--- config.mk ---
export PLATFORM = asap7
export DESIGN_NAME = enable_burst_sequencer
export DESIGN_NICKNAME = d
export VERILOG_FILES = /design/src/rtl/enable_sequencer_pkg.sv /design/src/rtl/enable_burst_sequencer_rising_edge_detector.sv /design/src/rtl/enable_burst_sequencer.sv
export SDC_FILE = /design/constraint.sdc
export NUM_CORES = 1
export LEC_CHECK = 0
export BUFFER_PORTS_ARGS = -buffer_cell BUFx2_ASAP7_75t_R
export CAP_MARGIN = 10
export CELL_PAD_IN_SITES_DETAIL_PLACEMENT = 0
export CELL_PAD_IN_SITES_GLOBAL_PLACEMENT = 1
export CORE_ASPECT_RATIO = 0.9
export CORE_MARGIN = 0.5
export CORE_UTILIZATION = 52
export CORNER = BC
export DETAILED_ROUTE_END_ITERATION = 8
export PLACE_DENSITY_LB_ADDON = 0.15
export SLEW_MARGIN = 20
export SYNTH_ARGS = -nofsm -noshare
export SYNTH_HDL_FRONTEND = slang
export SYNTH_SLANG_ARGS = --single-unit
--- constraint.sdc ---
# times in ps, capacitances in fF
create_clock -name clock -period 690 [get_ports clock]
set_input_delay 69 -clock clock [delete_from_list [all_inputs] [get_ports clock]]
set_output_delay 69 -clock clock [all_outputs]
set_load 0.5 [all_outputs]
--- src/rtl/enable_sequencer_pkg.sv ---
// Shared types for the enable burst sequencer: FSM state encoding.
package enable_sequencer_pkg;

    localparam int STATE_W = 2;

    typedef enum logic [STATE_W-1:0] {
        IDLE  = 2'd0,
        ARMED = 2'd1,
        DELAY = 2'd2,
        RUN   = 2'd3
    } seq_state_e;

endpackage

--- src/rtl/enable_burst_sequencer_rising_edge_detector.sv ---
// One-cycle rise detector for a level that is already synchronous to clock.
module rising_edge_detector (
    input  logic clock,
    input  logic reset,
    input  logic level,
    output logic rise
);

    logic prev_q;
    logic prev_d;

    // Remember the previous-cycle level so a level already high never reads as an edge.
    always_comb begin
        prev_d = level;
    end

    // History register, cleared to 0 on reset.
    always_ff @(posedge clock or posedge reset) begin
        if (reset) begin
            prev_q <= 1'b0;
        end else begin
            prev_q <= prev_d;
        end
    end

    assign rise = level & ~prev_q;

endmodule

--- src/rtl/enable_burst_sequencer.sv ---
// Sequences an external enable generator: optional trigger arming, a pre-delay,
// then a run phase that counts enable pulses until the burst length or a stop.
module enable_burst_sequencer
    import enable_sequencer_pkg::*;
#(
    parameter int COUNTER_WIDTH = 32
) (
    input  logic                     clock,
    input  logic                     reset,
    input  logic                     start,
    input  logic                     stop,
    input  logic                     trigger,
    input  logic                     arm_mode,
    input  logic [COUNTER_WIDTH-1:0] pre_delay,
    input  logic [COUNTER_WIDTH-1:0] burst_length,
    input  logic                     enable_pulse_in,
    output logic                     gen_enable_out,
    output logic                     busy,
    output logic                     done,
    output logic                     aborted,
    output logic [COUNTER_WIDTH-1:0] pulse_count,
    output logic [STATE_W-1:0]       state
);

    localparam logic [COUNTER_WIDTH-1:0] ONE      = COUNTER_WIDTH'(1);
    localparam logic [COUNTER_WIDTH-1:0] ALL_ONES = {COUNTER_WIDTH{1'b1}};

    seq_state_e               state_q, state_d;
    logic [COUNTER_WIDTH-1:0] pre_delay_q, pre_delay_d;
    logic [COUNTER_WIDTH-1:0] burst_len_q, burst_len_d;
    logic [COUNTER_WIDTH-1:0] delay_cnt_q, delay_cnt_d;
    logic [COUNTER_WIDTH-1:0] pulse_count_q, pulse_count_d;
    logic                     gen_enable_q, gen_enable_d;
    logic                     done_q, done_d;
    logic                     aborted_q, aborted_d;
    logic                     trig_rise;

    rising_edge_detector u_trig_edge (
        .clock (clock),
        .reset (reset),
        .level (trigger),
        .rise  (trig_rise)
    );

    // Next-state, config latching, delay countdown and pulse counting; stop has top priority.
    always_comb begin
        state_d       = state_q;
        pre_delay_d   = pre_delay_q;
        burst_len_d   = burst_len_q;
        delay_cnt_d   = delay_cnt_q;
        pulse_count_d = pulse_count_q;
        done_d        = 1'b0;
        aborted_d     = 1'b0;

        case (state_q)
            IDLE: begin
                if (start && !stop) begin
                    pre_delay_d   = pre_delay;
                    burst_len_d   = burst_length;
                    pulse_count_d = '0;
                    if (arm_mode) begin
                        state_d = ARMED;
                    end else if (pre_delay != '0) begin
                        state_d     = DELAY;
                        delay_cnt_d = pre_delay - ONE;
                    end else begin
                        state_d = RUN;
                    end
                end
            end
            ARMED: begin
                if (stop) begin
                    state_d   = IDLE;
                    aborted_d = 1'b1;
                end else if (trig_rise) begin
                    if (pre_delay_q != '0) begin
                        state_d     = DELAY;
                        delay_cnt_d = pre_delay_q - ONE;
                    end else begin
                        state_d = RUN;
                    end
                end
            end
            DELAY: begin
                if (stop) begin
                    state_d   = IDLE;
                    aborted_d = 1'b1;
                end else if (delay_cnt_q == '0) begin
                    state_d = RUN;
                end else begin
                    delay_cnt_d = delay_cnt_q - ONE;
                end
            end
            RUN: begin
                if (stop) begin
                    state_d   = IDLE;
                    aborted_d = 1'b1;
                end else if (enable_pulse_in) begin
                    if (pulse_count_q != ALL_ONES) begin
                        pulse_count_d = pulse_count_q + ONE;
                    end
                    if ((burst_len_q != '0) && (pulse_count_d == burst_len_q)) begin
                        state_d = IDLE;
                        done_d  = 1'b1;
                    end
                end
            end
            default: begin
                state_d = IDLE;
            end
        endcase

        gen_enable_d = (state_d == RUN);
    end

    // State and datapath registers; reset clears everything including the generator enable.
    always_ff @(posedge clock or posedge reset) begin
        if (reset) begin
            state_q       <= IDLE;
            pre_delay_q   <= '0;
            burst_len_q   <= '0;
            delay_cnt_q   <= '0;
            pulse_count_q <= '0;
            gen_enable_q  <= 1'b0;
            done_q        <= 1'b0;
            aborted_q     <= 1'b0;
        end else begin
            state_q       <= state_d;
            pre_delay_q   <= pre_delay_d;
            burst_len_q   <= burst_len_d;
            delay_cnt_q   <= delay_cnt_d;
            pulse_count_q <= pulse_count_d;
            gen_enable_q  <= gen_enable_d;
            done_q        <= done_d;
            aborted_q     <= aborted_d;
        end
    end

    assign gen_enable_out = gen_enable_q;
    assign busy           = (state_q != IDLE);
    assign done           = done_q;
    assign aborted        = aborted_q;
    assign pulse_count    = pulse_count_q;
    assign state          = state_q;

endmodule

# Yosys cells after proc, flatten, opt, wreduce, memory -nomap -nowiden
# Index checks and enable logic that the tools add are counted.
# Widths: inputs -> output; s select.
[totals] reg_bits=134 out_inout_bits=38 ramBits=0 rom_bits=0 latchBits=0 memories=0
[classes] n_mux=35 n_mul=0 order_cmp=0 n_reduce_logical=15 n_div=0 n_shift=0 addsub=4 bitwise_logic=2 n_eq_ne=16
[ops] operator="$mux 32" n=15
[ops] operator="$pmux 32 s3" n=1
[ops] operator="$reduce_bool 32->1" n=3
[ops] operator="$sub 32x1->32 const B" n=3
[ops] operator="$pmux 32 s2" n=1
[ops] operator="$add 32x1->32 const B" n=1
[ops] operator="$eq 32x32->1" n=1
[ops] operator="$logic_not 32->1" n=1
[ops] operator="$ne 32x32->1 const B" n=1
[ops] operator="$ne 2x2->1 const B" n=10
[ops] operator="$mux 2" n=9
[ops] operator="$reduce_and 9->1" n=1
[ops] operator="$mux 1" n=8
[ops] operator="$pmux 2 s4" n=1
[ops] operator="$eq 2x2->1 const B" n=3
[ops] operator="$reduce_and 4->1" n=1
[ops] operator="$reduce_bool 2->1" n=2
[ops] operator="$reduce_bool 3->1" n=1
[ops] operator="$reduce_or 3->1" n=1
[ops] operator="$eq 2x1->1 const B" n=1
[ops] operator="$logic_and 1x1->1" n=2
[ops] operator="$logic_not 2->1" n=1
[ops] operator="$reduce_and 2->1" n=1
[ops] operator="$and 1x1->1" n=1
[ops] operator="2 further kinds" n=2

# Logic depth before layout (Yosys ltp)
# Gate-level depths: netlist (run 1).
[depth] ltp_word=12 mapped_depth=13

# Modules after synthesis
# A second synthesis (run 1) with hierarchy kept.
[unflattened] cells_unflattened=1028 area_unflattened_um2=137.708
[modules_own_cells] module="enable_burst_sequencer" area_per_inst_um2=137.096 cells_each=1024 n_inst=1
[modules_own_cells] module="rising_edge_detector" area_per_inst_um2=0.612 cells_each=4 n_inst=1

# Least setup slack after synthesis (run 1)
# No wires, ideal clock.
[synth_path] path_type="reg-to-reg" from="reg pulse_count_q[1] (netlist: pulse_count[1])" to="reg done_q (netlist: done)" period_less_slack_ps=337.4 path_slack_ps=352.6 path_stages_with_launch=12 t_arrival_ps=322.4 setup_ps=15.0 path_cell_list="DFFASRHQNx1 > OR5x1 > OR4x1 > BUFx3 > NOR3x1 > BUFx6f > NOR2x2 > AOI22x1 > AND5x1 > AND4x1 > AND4x1 > AND4x1"
[synth_between] elab_chain_len=11 word_cells_on_any_way=12 cone_classes="add/sub: 1; eq/ne: 2; mux: 8; reduce/logical: 1"
[synth_rtl] element="from (decl)" line_no="enable_burst_sequencer.sv:32" text="logic [COUNTER_WIDTH-1:0] pulse_count_q, pulse_count_d;"
[synth_rtl] element="from (signal assigned)" line_no="enable_burst_sequencer.sv:132" text="pulse_count_q <= pulse_count_d;"
[synth_rtl] element="$add 32x1->32 / $ne 32x32->1 (equally long branches)" line_no="enable_burst_sequencer.sv:100, enable_burst_sequencer.sv:99"
[synth_rtl] element="$mux 32 (*)" line_no="enable_burst_sequencer.sv:99" text="if (pulse_count_q != ALL_ONES) begin"
[synth_rtl] element="$mux 32 (*)" line_no="enable_burst_sequencer.sv:98" text="end else if (enable_pulse_in) begin"
[synth_rtl] element="$mux 32 (*)" line_no="enable_burst_sequencer.sv:95" text="if (stop) begin"
[synth_rtl] element="$mux 32 (*)" line_no="enable_burst_sequencer.sv:55" text="case (state_q)"
[synth_rtl] element="$eq 32x32->1 (*)" line_no="enable_burst_sequencer.sv:102" text="if ((burst_len_q != '0) && (pulse_count_d == burst_len_q)) begin"
[synth_rtl] element="$logic_and 1x1->1 (*)" line_no="enable_burst_sequencer.sv:102"
[synth_rtl] element="$mux 1 (*)" line_no="enable_burst_sequencer.sv:102"
[synth_rtl] element="$mux 1 (*)" line_no="enable_burst_sequencer.sv:98"
[synth_rtl] element="$mux 1 (*)" line_no="enable_burst_sequencer.sv:95"
[synth_rtl] element="$mux 1 (*)" line_no="enable_burst_sequencer.sv:55"
[synth_rtl] element="net done_d" line_no="enable_burst_sequencer.sv:34" text="logic done_q, done_d;"
[synth_rtl] element="to (signal assigned)" line_no="enable_burst_sequencer.sv:134" text="done_q <= done_d;"
[synth_rtl] element="to (decl)" line_no="enable_burst_sequencer.sv:34"
# The timed path passes the listed nets; every way through them passes the cells marked *. The select of a mux whose other input is x is not followed.
# A chain may end at the register's enable or synchronous reset.

# Worst setup path in the final report (run 1)
[layout_path] from="reg state_q[1] (netlist: state[1])" to="reg delay_cnt_q[30]"
[layout_between] elab_chain_len=3 word_cells_on_any_way=14 cone_classes="eq/ne: 10; mux: 1; reduce/logical: 3"
[layout_rtl] element="from (decl)" line_no="enable_burst_sequencer.sv:28" text="seq_state_e state_q, state_d;"
[layout_rtl] element="from (signal assigned)" line_no="enable_burst_sequencer.sv:128" text="state_q <= state_d;"
[layout_rtl] element="$eq 2x2->1, or another cell as far along" line_no="enable_burst_sequencer.sv:55"
[layout_rtl] element="$ne 2x2->1 (no line) / $reduce_bool 3->1 (equally long branches)"
[layout_rtl] element="$reduce_and 9->1 (no line)"
[layout_rtl] element="to (signal assigned)" line_no="enable_burst_sequencer.sv:131" text="delay_cnt_q <= delay_cnt_d;"
[layout_rtl] element="to (decl)" line_no="enable_burst_sequencer.sv:31" text="logic [COUNTER_WIDTH-1:0] delay_cnt_q, delay_cnt_d;"
# Several ways; a longest one is shown, not always the timed one.

==> metrics.yaml, run 1 <==
status:
  status: "finished clean"
floorplan:
  initial_core_util_pct: 52.5
  die_h_microns: 16.7
  rows: 58
  design.core.area_sq_um: 272
  die_x_microns: 18.5
  ios: 109
  dieArea_sq_um: 309
drt:
  wirelength_mm: 3.23
  drt_iter0_drc: 296
  m4_length_microns: 357
  wl_m2_mm: 1.42
  m3RoutedLength_mm: 1.41
  routedWlPerCell_microns: 2.33
  first_pass_iters: 4
  drc: 0
  routed-via-count: 10900
  ant_nets: 0
  vias_per_cell: 7.88
cts:
  cts_setup_buffers: 0
  numCtsBuffers: 17
  cts_tree: "built"
  cts.path.max_buffers: 2
  insertion_delay_ps: 66
  cts_hold_buf: 0
  cts_root_buf: "BUFx4"
  cts_num_sinks: 134
  cts_resized: 0
  path_clk_slew_ps: 11
  cts_max_level: 4
worst_setup_path:
  worstSetupPathType: "flop to flop"
  rrSetupSlack_ps: 210
  worstPathRequired_ps: 737
  endpoint: "delay_cnt_q[30]"
  cp-start-kind: "flop"
  crit_path_start: "state[1]"
  cp.arrival_ps: 527
  cp-end-kind: "flop"
  rr_worst_depth: 8
  r2r-end: "delay_cnt_q[30]"
  r2r_start: "state[1]"
  cp_max_fo: 119
timing:
  setup_tns_ps: 0
  fin_crit_sh_pct: 69.6
  drv_slew: 0
  setup_viol: 0
  hold_viol: 0
  min_period_ps: 480
  worst_pin_slew_ps: 261
  slew_headroom_pct: 18.4
  timing.fmax_ghz: 2.08
  fin_skew_ps: 8.03
  rsz0062_at_grt: "no"
final_layout:
  nNetsFinal: 1330
  finalNonFillerCells: 1388
  final_layout_size_suffix_gt1_share_pct: 35.0
  area_growth_pct: 12.2
  fin_area_sq_um: 160
  final_util_pct: 58.9
  diodes: 0
hold_path:
  min_path_type: "input port to flop"
synth:
  async_reset_ff_share_pct: 100
  synth_warnings: 1
  ys_ff_latch: 134
  synthTopCellsByCount: "144 x NAND2x1, 134 x DFFASRHQNx1, 119 x OA21x2"
  yosys-top-cells-area: "DFFASRHQNx1 36%, NAND2x1 8.8%, OA21x2 8.5%"
  synthFlopType: "DFFASRHQNx1"
  avgSynthCellArea_sq_um: 0.134
  syn-cell-area_sq_um: 143
  synth.most_common_cell: "NAND2x1"
  ys_types: 38
  synth_top_area_share_pct: 35.5
  yosysTopAreaCell: "DFFASRHQNx1"
  postSynthCellCount: 1065
  ys_seq_area_share_pct: 35.5
pwr:
  power_frac_comb_pct: 22.4
  p_sw_w: 0.000263
  internal_power_w: 0.000537
  sw_frac_of_total_pct: 32.9
  powerDensity_mw_per_mm2: 4990
  clkPwrFrac_pct: 36.7
  peakVddDrop_v: 0.00181
  power.leakage_nw: 89.9
  p_seq_share_pct: 40.9
place:
  dp.cells: 1356
  port_buffers: 108
  gp_congestion: 0.602
  place_area_sq_um: 155
  hpwl_mm: 2.34
global_routing:
  grt_pass1_vias: 9423
  grt_start_max_net_pins: 120
  grt_pass1_wl_mm: 5.03
  grt.total_usage_pct: 12.8
  grt.overflow.total: 0
run:
  maxCapViolations: 0
worst max-delay path: stages (launching register included):
cell and delay, ps:
DFFASRHQNx1 42, BUFx6f 35, INVx1 44, AND4x1 26, AND4x1 23, AND5x1 31
AO21x1 19, OR4x2 81, OA31x2 56
layer usage:
layer,share of wire [%],GRT usage [%]
M7,0,0
M6,0,0
M5,1.2,1.71
M4,11,3.51
M3,44,22.1
M2,44,36.1
power groups by stage:
| stage | Clock [W] | Sequential (W) | Combinational [W] |
|---|---|---|---|
| after floorplan | 0 | 0.000322 | 0.000159 |
| after global placement | 0 | 0.000332 | 0.000176 |
| after detailed placement | 0 | 0.000332 | 0.000178 |
| after CTS | 0.000297 | 0.000327 | 0.000178 |
| after global routing | 0.000306 | 0.000330 | 0.000188 |
| final | 0.000293 | 0.000328 | 0.000180 |
placed cells by master, fill, tap and decap left out, types with 3 or more instances in the layout:
cell type / n
AO22x1: 16
OAI21x1: 21
OR4x1: 29
AOI21x1: 24
AND2x2: 58
OR3x1: 39
OA31x2: 5
BUFx10: 16
OA211x2: 19
OA21x2: 119
BUFx2: 109
NAND3x1: 5
NAND2x1: 144
AO221x1: 4
OR5x1: 14
INVx5: 4
NOR2x1: 50
OR2x2: 26
NOR3x1: 7
AND5x1: 19
XNOR2x2: 53
XOR2x2: 10
INVx1: 54
AND3x1: 25
AO21x1: 60
BUFx3: 3
AND4x1: 33
OAI22x1: 8
TIEHIx1: 134
AOI22x1: 4
DFFASRHQNx1: 134
INVx3: 6
flip-flops by register name, indices dropped and copies added, names as in the netlist:
name and flops:
burst_len_q 32, delay_cnt_q 32, pre_delay_q 32, pulse_count 32, state 2, aborted 1
done 1, gen_enable_out 1, u_trig_edge.prev_q 1
layout make-up:
cell class | count | area (sq um)
Fill cell | 1551 | 112
Inverter | 55 | 2.43
Tie cell | 134 | 5.86
Clock buffer | 19 | 3.62
Timing Repair Buffer | 112 | 8.28
Tap cell | 116 | 3.38
Clock inverter | 13 | 1.59
Sequential cell | 134 | 50.8
Multi-Input combinational cell | 805 | 84.4
kinds of logic after synthesis:
group           after synthesis  synth area share (%)
compound gates              289                  22.2
xor+xnor                     63                  7.07
buf+inv                     125                  5.43
flops                       134                  35.5
other cells                   1                0.0306
simple gates                453                  29.7
worst min-delay path by stage:
stage | slack, ps | startpoint | end | cells after the start
after CTS | 8 | trigger | u_trig_edge.prev_q | 1
after floorplan | 40 | delay_cnt_q[27] | delay_cnt_q[27] | 1
after global placement | 42 | delay_cnt_q[27] | delay_cnt_q[27] | 1
after detailed placement | 42 | delay_cnt_q[27] | delay_cnt_q[27] | 1
after global routing | 7 | trigger | u_trig_edge.prev_q | 1
final | 10 | trigger | u_trig_edge.prev_q | 1
per-stage QoR:
step	setup slack, ps	hold WS [ps]	power [W]
after detailed placement	233	42.3	0.000509
after global routing	202	6.58	0.000824
after floorplan	353	39.7	0.000481
after CTS	228	7.58	0.000802
after global placement	236	42.1	0.000508
final	210	10.3	0.000801
No activity file was read; power rests on OpenSTA's default activity.
==> run 2: changes to the inputs <==
Settings changed: CORE_UTILIZATION 52 to 44.
Clock period 690 ps to 439 ps, I/O delays scaled along.
==> run 2 against run 1 <==
Compared with the run above: global-route usage shrank 1.1 points; first-iteration DRC count shrank 35%; sequential share of layout area shrank 1.3 points; largest cell class unchanged; clock skew shrank 2.2 ps; critical path depth grew 2; critical path type unchanged; routed wire length grew 7.6%; die area grew 17%.
==> metrics.yaml, run 2 (synthesized netlist as in run 1, its figures left out) <==
status:
  status: "finished clean"
timing:
  worst_pin_slew_ps: 166
  min_period_ps: 386
  setup_viol: 0
  rsz0062_at_grt: "no"
  drv_slew: 0
  setup_tns_ps: 0
  slew_headroom_pct: 48.1
  hold_viol: 0
  timing.fmax_ghz: 2.59
  fin_skew_ps: 5.80
  fin_crit_sh_pct: 88.0
cts:
  numCtsBuffers: 17
  cts_setup_buffers: 0
  cts_root_buf: "BUFx4"
  cts_num_sinks: 134
  cts.path.max_buffers: 2
  cts_max_level: 4
  insertion_delay_ps: 65
  cts_tree: "built"
  path_clk_slew_ps: 13
  cts_resized: 0
global_routing:
  grt.overflow.total: 0
  grt_util_m4_pct: 3.61
  grt_pass1_wl_mm: 5.29
  globalRoutem2Util_pct: 32.2
  grt_start_max_net_pins: 61
  use_m3_pct: 19.6
  grt-busiest-layer: "M2"
  grt_pass1_vias: 9746
  grt.total_usage_pct: 11.7
drt:
  drc: 0
  drt_iter0_drc: 192
  vias_per_cell: 7.62
  routedWlPerCell_microns: 2.35
  routed-via-count: 11300
  wirelength_mm: 3.48
  ant_nets: 0
  first_pass_iters: 4
run:
  maxCapViolations: 0
hold_path:
  min_path_type: "input port to flop"
  hold_start: "burst_length[26]"
floorplan:
  die_x_microns: 20.0
  ios: 109
  dieArea_sq_um: 362
  die_h_microns: 18.1
  initial_core_util_pct: 44.3
  design.core.area_sq_um: 322
  rows: 63
worst_setup_path:
  crit_path_start: "state[1]"
  cp-end-kind: "flop"
  r2r_start: "state[1]"
  endpoint: "delay_cnt_q[31]"
  cp.arrival_ps: 434
  rrSetupSlack_ps: 53
  cp-start-kind: "flop"
  worst-path-stages: 10
  crit_top_cell: "AND3x1"
  r2r-end: "delay_cnt_q[31]"
  worstPathRequired_ps: 487
  worstSetupPathType: "flop to flop"
  path_cells: "BUFx3 > OR2x2 > AO21x1 > AND4x1 > AND5x1 > AND3x1 > AND3x1 > AND3x1 > XOR2x2 > OA21x2"
  crit_family: "simple AND/OR/NAND/NOR gates"
  rr_worst_depth: 10
  cp_slowest_cell: "DFFASRHQNx1"
  cp_max_fo: 21
  critical_path.max_stage_delay_ps: 75
  path_buf_inv: 1
final_layout:
  fin_area_sq_um: 167
  area_growth_pct: 17.0
  diodes: 0
  most-common-layout-cells: "177 x BUFx2, 144 x NAND2x1, 134 x DFFASRHQNx1, 134 x TIEHIx1, 119 x OA21x2"
  final_common_cell: "BUFx2"
  final_layout_size_suffix_gt1_share_pct: 38.9
  nNetsFinal: 1412
  final_util_pct: 51.9
place:
  port_buffers: 108
  gp_congestion: 0.624
  hpwl_mm: 2.54
  place_area_sq_um: 157
pwr:
  powerDensity_mw_per_mm2: 7630
  power.leakage_nw: 95.3
  peakVddDrop_v: 0.00359
## run 2: cell types whose count changed in the layout (fill, tap and decap cells not counted)
cell          delta
BUFx6f           +3
CKINVDCx6p67     +1
BUFx16f          +2
INVx4            +4
BUFx2           +68
CKINVDCx5p33     -2
INVx5            -1
BUFx3            +9
INVx3            -2
## run 2: through the flow
stage | setup WS (ps) | hold WS [ps] | std cells | power [W]
6_report | 52.7 | 4.89 | 1480 | 0.00128
5_1_grt | 45.1 | 0.230 | 1480 | 0.00131
4_1_cts | 59.6 | 1.06 | 1480 | 0.00128
3_5_place_dp | 63.6 | 43.7 | 1380 | 0.000805
3_3_place_gp | 66.4 | 42.7 | 1378 | 0.000802
2_1_floorplan | 102 | 33.9 | 1198 | 0.000756
## run 2: how the worst min path moves through the flow
stage / slack (ps) / end / cells past startpoint
after floorplan: 34 / u_trig_edge.prev_q / 0
after global placement: 43 / delay_cnt_q[27] / 1
after detailed placement: 44 / delay_cnt_q[27] / 1
after CTS: 1 / burst_len_q[23] / 3
after global routing: 0.2 / burst_len_q[23] / 3
final: 5 / burst_len_q[26] / 3
## run 2: layer usage
metal	routed length, microns	up-vias
M1	-	4167
M2	1590	6350
M3	1470	682
M4	361	76
M5	60	0
M6	0	0
M7	0	-
## run 2: final cells by class
cell class                 instances  area [sq um]
clock inverter                    13          1.40
tie                              134          5.86
inverter                          55          2.43
fill                            1835           155
sequential                       134          50.8
timing repair buffer             194          15.1
clock buffer                      19          3.62
tap                              126          3.67
multi-input combinational        805          84.4
## run 2: repair_timing
item	CTS	global route
hold buffers	68	0
hold endpoints to repair	120	0
setup endpoints to repair	0	0
## run 2: report_power, final
part / leakage (nW) / internal, W / switching [W]
registers: 15.6 / 0.000439 / 0.0000764
clock network: 4.30 / 0.000247 / 0.000216
logic: 75.4 / 0.000168 / 0.000129
total: 95.3 / 0.000855 / 0.000422
## run 2: tightest hold or removal path, stage by stage
cell and delay (ps):
BUFx2 10, BUFx2 12, OA21x2 16
==> run 3: changes to the inputs <==
Settings changed: ABC_AREA set to 1.
==> run 3 against run 2 <==
Compared with the run above: via count decreased by 5.8%; critical path depth increased by 6; final cell count increased by 2.4%; first-iteration DRC count decreased by 7.8%; clock power increased by 11%; synthesized cell count increased by 4.5%; sequential power increased by 3.9%; count of clock-buffer cells in the layout increased by 5; fmax increased by 1.0%; clock skew decreased by 1.5 ps; routed wire length decreased by 2.5%; critical endpoint is now gen_enable_out.
==> metrics.yaml, run 3 <==
drt:
  drc: 0
  vias_per_cell: 7.01
  wirelength_mm: 3.39
  drt_iter0_drc: 177
  first_pass_iters: 4
  routedWlPerCell_microns: 2.24
  ant_nets: 0
  routed-via-count: 10600
  wl_m2_mm: 1.28
  m4_length_microns: 211
  m3RoutedLength_mm: 1.83
worst_setup_path:
  r2r_start: "pulse_count[10]"
  worstSetupPathType: "flop to flop"
  cp.arrival_ps: 430
  worstPathRequired_ps: 487
  cp_max_fo: 15
  cp-start-kind: "flop"
  crit_path_start: "pulse_count[10]"
  cp-end-kind: "flop"
place:
  port_buffers: 108
  hpwl_mm: 2.64
  gp_congestion: 0.586
cts:
  cts_tree: "built"
  cts_num_sinks: 134
  cts_setup_buffers: 0
  cts_root_buf: "BUFx4"
  cts.path.max_buffers: 2
  numCtsBuffers: 17
  cts_max_level: 4
  insertion_delay_ps: 64
  path_clk_slew_ps: 12
status:
  status: "finished clean"
hold_path:
  hold_start: "burst_length[25]"
  min_path_type: "input port to flop"
global_routing:
  grt.total_usage_pct: 11.5
  grt.overflow.total: 0
  grt_pass1_wl_mm: 5.20
  grt_start_max_net_pins: 63
  grt_pass1_vias: 9853
timing:
  setup_viol: 0
  hold_viol: 0
  timing.fmax_ghz: 2.61
  slew_headroom_pct: 36.1
  fin_skew_ps: 4.34
  rsz0062_at_grt: "no"
  setup_tns_ps: 0
  min_period_ps: 382
  fin_crit_sh_pct: 87.1
  drv_slew: 0
  worst_pin_slew_ps: 204
final_layout:
  area_growth_pct: 16.1
  multi_input_area_sq_um: 81.3
  final_common_cell: "NOR2x1"
  final_util_pct: 51.7
  nFillCells: 1807
  seq_area_sq_um: 50.8
  final_layout_size_suffix_gt1_share_pct: 21.5
  diodes: 0
  most-common-layout-cells: "174 x NOR2x1, 149 x BUFx2, 148 x INVx1"
  nNetsFinal: 1449
synth:
  avgSynthCellArea_sq_um: 0.129
  synth_top_area_share_pct: 35.3
  synth.most_common_cell: "NOR2x1"
  async_reset_ff_share_pct: 100
  postSynthCellCount: 1113
  yosysTopAreaCell: "DFFASRHQNx1"
  synthTopCellsByCount: "174 x NOR2x1, 149 x INVx1, 134 x DFFASRHQNx1"
  yosys-top-cells-area: "DFFASRHQNx1 35%, NOR2x1 11%, NAND2x1 7.9%"
  synth_warnings: 1
  synthFlopType: "DFFASRHQNx1"
  ys_types: 42
  syn-cell-area_sq_um: 144
  ys_ff_latch: 134
  ys_seq_area_share_pct: 35.3
floorplan:
  rows: 63
  die_h_microns: 18.2
  ios: 109
  die_x_microns: 20.1
  initial_core_util_pct: 44.5
  design.core.area_sq_um: 323
  dieArea_sq_um: 364
pwr:
  peakVddDrop_v: 0.00340
  power.leakage_nw: 82.7
  powerDensity_mw_per_mm2: 8780
run:
  maxCapViolations: 0
==> run 3: cell types whose count changed after synthesis, sizes merged, moves of 21 or more <==
cell	previous run	this run
NOR2	51	182
OA21	119	7
INV	55	157
XNOR2	53	6
OR3	41	0
AO21	60	99
AND2	58	24
OAI21	21	55
OR4	30	5
XOR2	10	35
OR2	26	4
AND3	25	46
==> run 3: path summary, 6_finish.rpt <==
path | to | slack [ps] | depth (start not counted)
setup / recovery | gen_enable_out | 57 | 16
hold / removal | burst_len_q[25] | 1 | 3
setup reg to reg | gen_enable_out | 57 | 16
hold reg to reg | delay_cnt_q[21] | 41 | 1
max in group asynchronous | delay_cnt_q[23] | 351 | 3
min in group asynchronous | pulse_count[28] | 3 | 2
==> run 3: per-layer routing <==
layer,up-vias,part of all wire [%],global-route usage [%]
M3,509,54,25.8
M5,0,2.1,2.05
M7,-,0,0
M2,5971,38,25.6
M1,4047,-,-
M6,0,0,0
M4,99,6.2,1.95
==> run 3: through the flow <==
step / area [sq um] / cells / worst slack (ps) / hold WS (ps) / total power, W
after floorplan: 150 / 1246 / 120 / 33.9 / 0.000889
after global placement: 158 / 1445 / 73.2 / 40.7 / 0.000949
after detailed placement: 158 / 1445 / 68.7 / 40.8 / 0.000951
after CTS: 166 / 1508 / 63.3 / 0.0626 / 0.00147
after global routing: 167 / 1516 / 44.9 / 0.270 / 0.00151
final: 167 / 1516 / 56.6 / 1.13 / 0.00147
==> run 3: cell type report <==
type                    instances  share of cell area [%]
clock buffers                  24                    2.83
clock inverters                 7                   0.646
inverters                     157                    4.27
multi-input cells             769                    48.7
flip-flops and latches        134                    30.4
well taps                     126                    2.20
tie cells                     134                    3.51
repair buffers                165                    7.46
==> run 3: repair_timing <==
action                                 CTS  global route
endpoints found under the hold margin   31             8
gates resized for setup                  0             0
hold buffers                            32             8
==> run 3: cell families after synthesis <==
group	after synthesis	share of synthesized area [%]
xor gates and xnor gates	41	4.61
AOI/OAI and AO/OA	261	20.3
DFF	134	35.3
buffers and inverters	209	8.18
and+or+nand+nor	467	31.6
other	1	0.0304
==> run 3: where the power goes <==
| group | switching, W | internal [W] | total [W] | leakage [nW] |
|---|---|---|---|---|
| clock | 0.000206 | 0.000310 | 0.000516 | 4.98 |
| combinational | 0.000225 | 0.000189 | 0.000415 | 62.9 |
| sequential | 0.0000782 | 0.000458 | 0.000536 | 14.8 |
==> run 3: critical path, stage by stage (launching register included) <==
cell         delay [ps]
DFFASRHQNx1          58
NOR2x1               26
NAND2x1              19
NOR2x1               19
NAND2x2              25
NOR2x2               39
INVx6                27
OAI21x1              17
XOR2x2               27
NOR2x1               12
NAND2x1              13
NOR2x1               10
NAND2x1              12
OAI21x1              12
NAND2x1              13
AOI21x1              14
NOR2x2                8
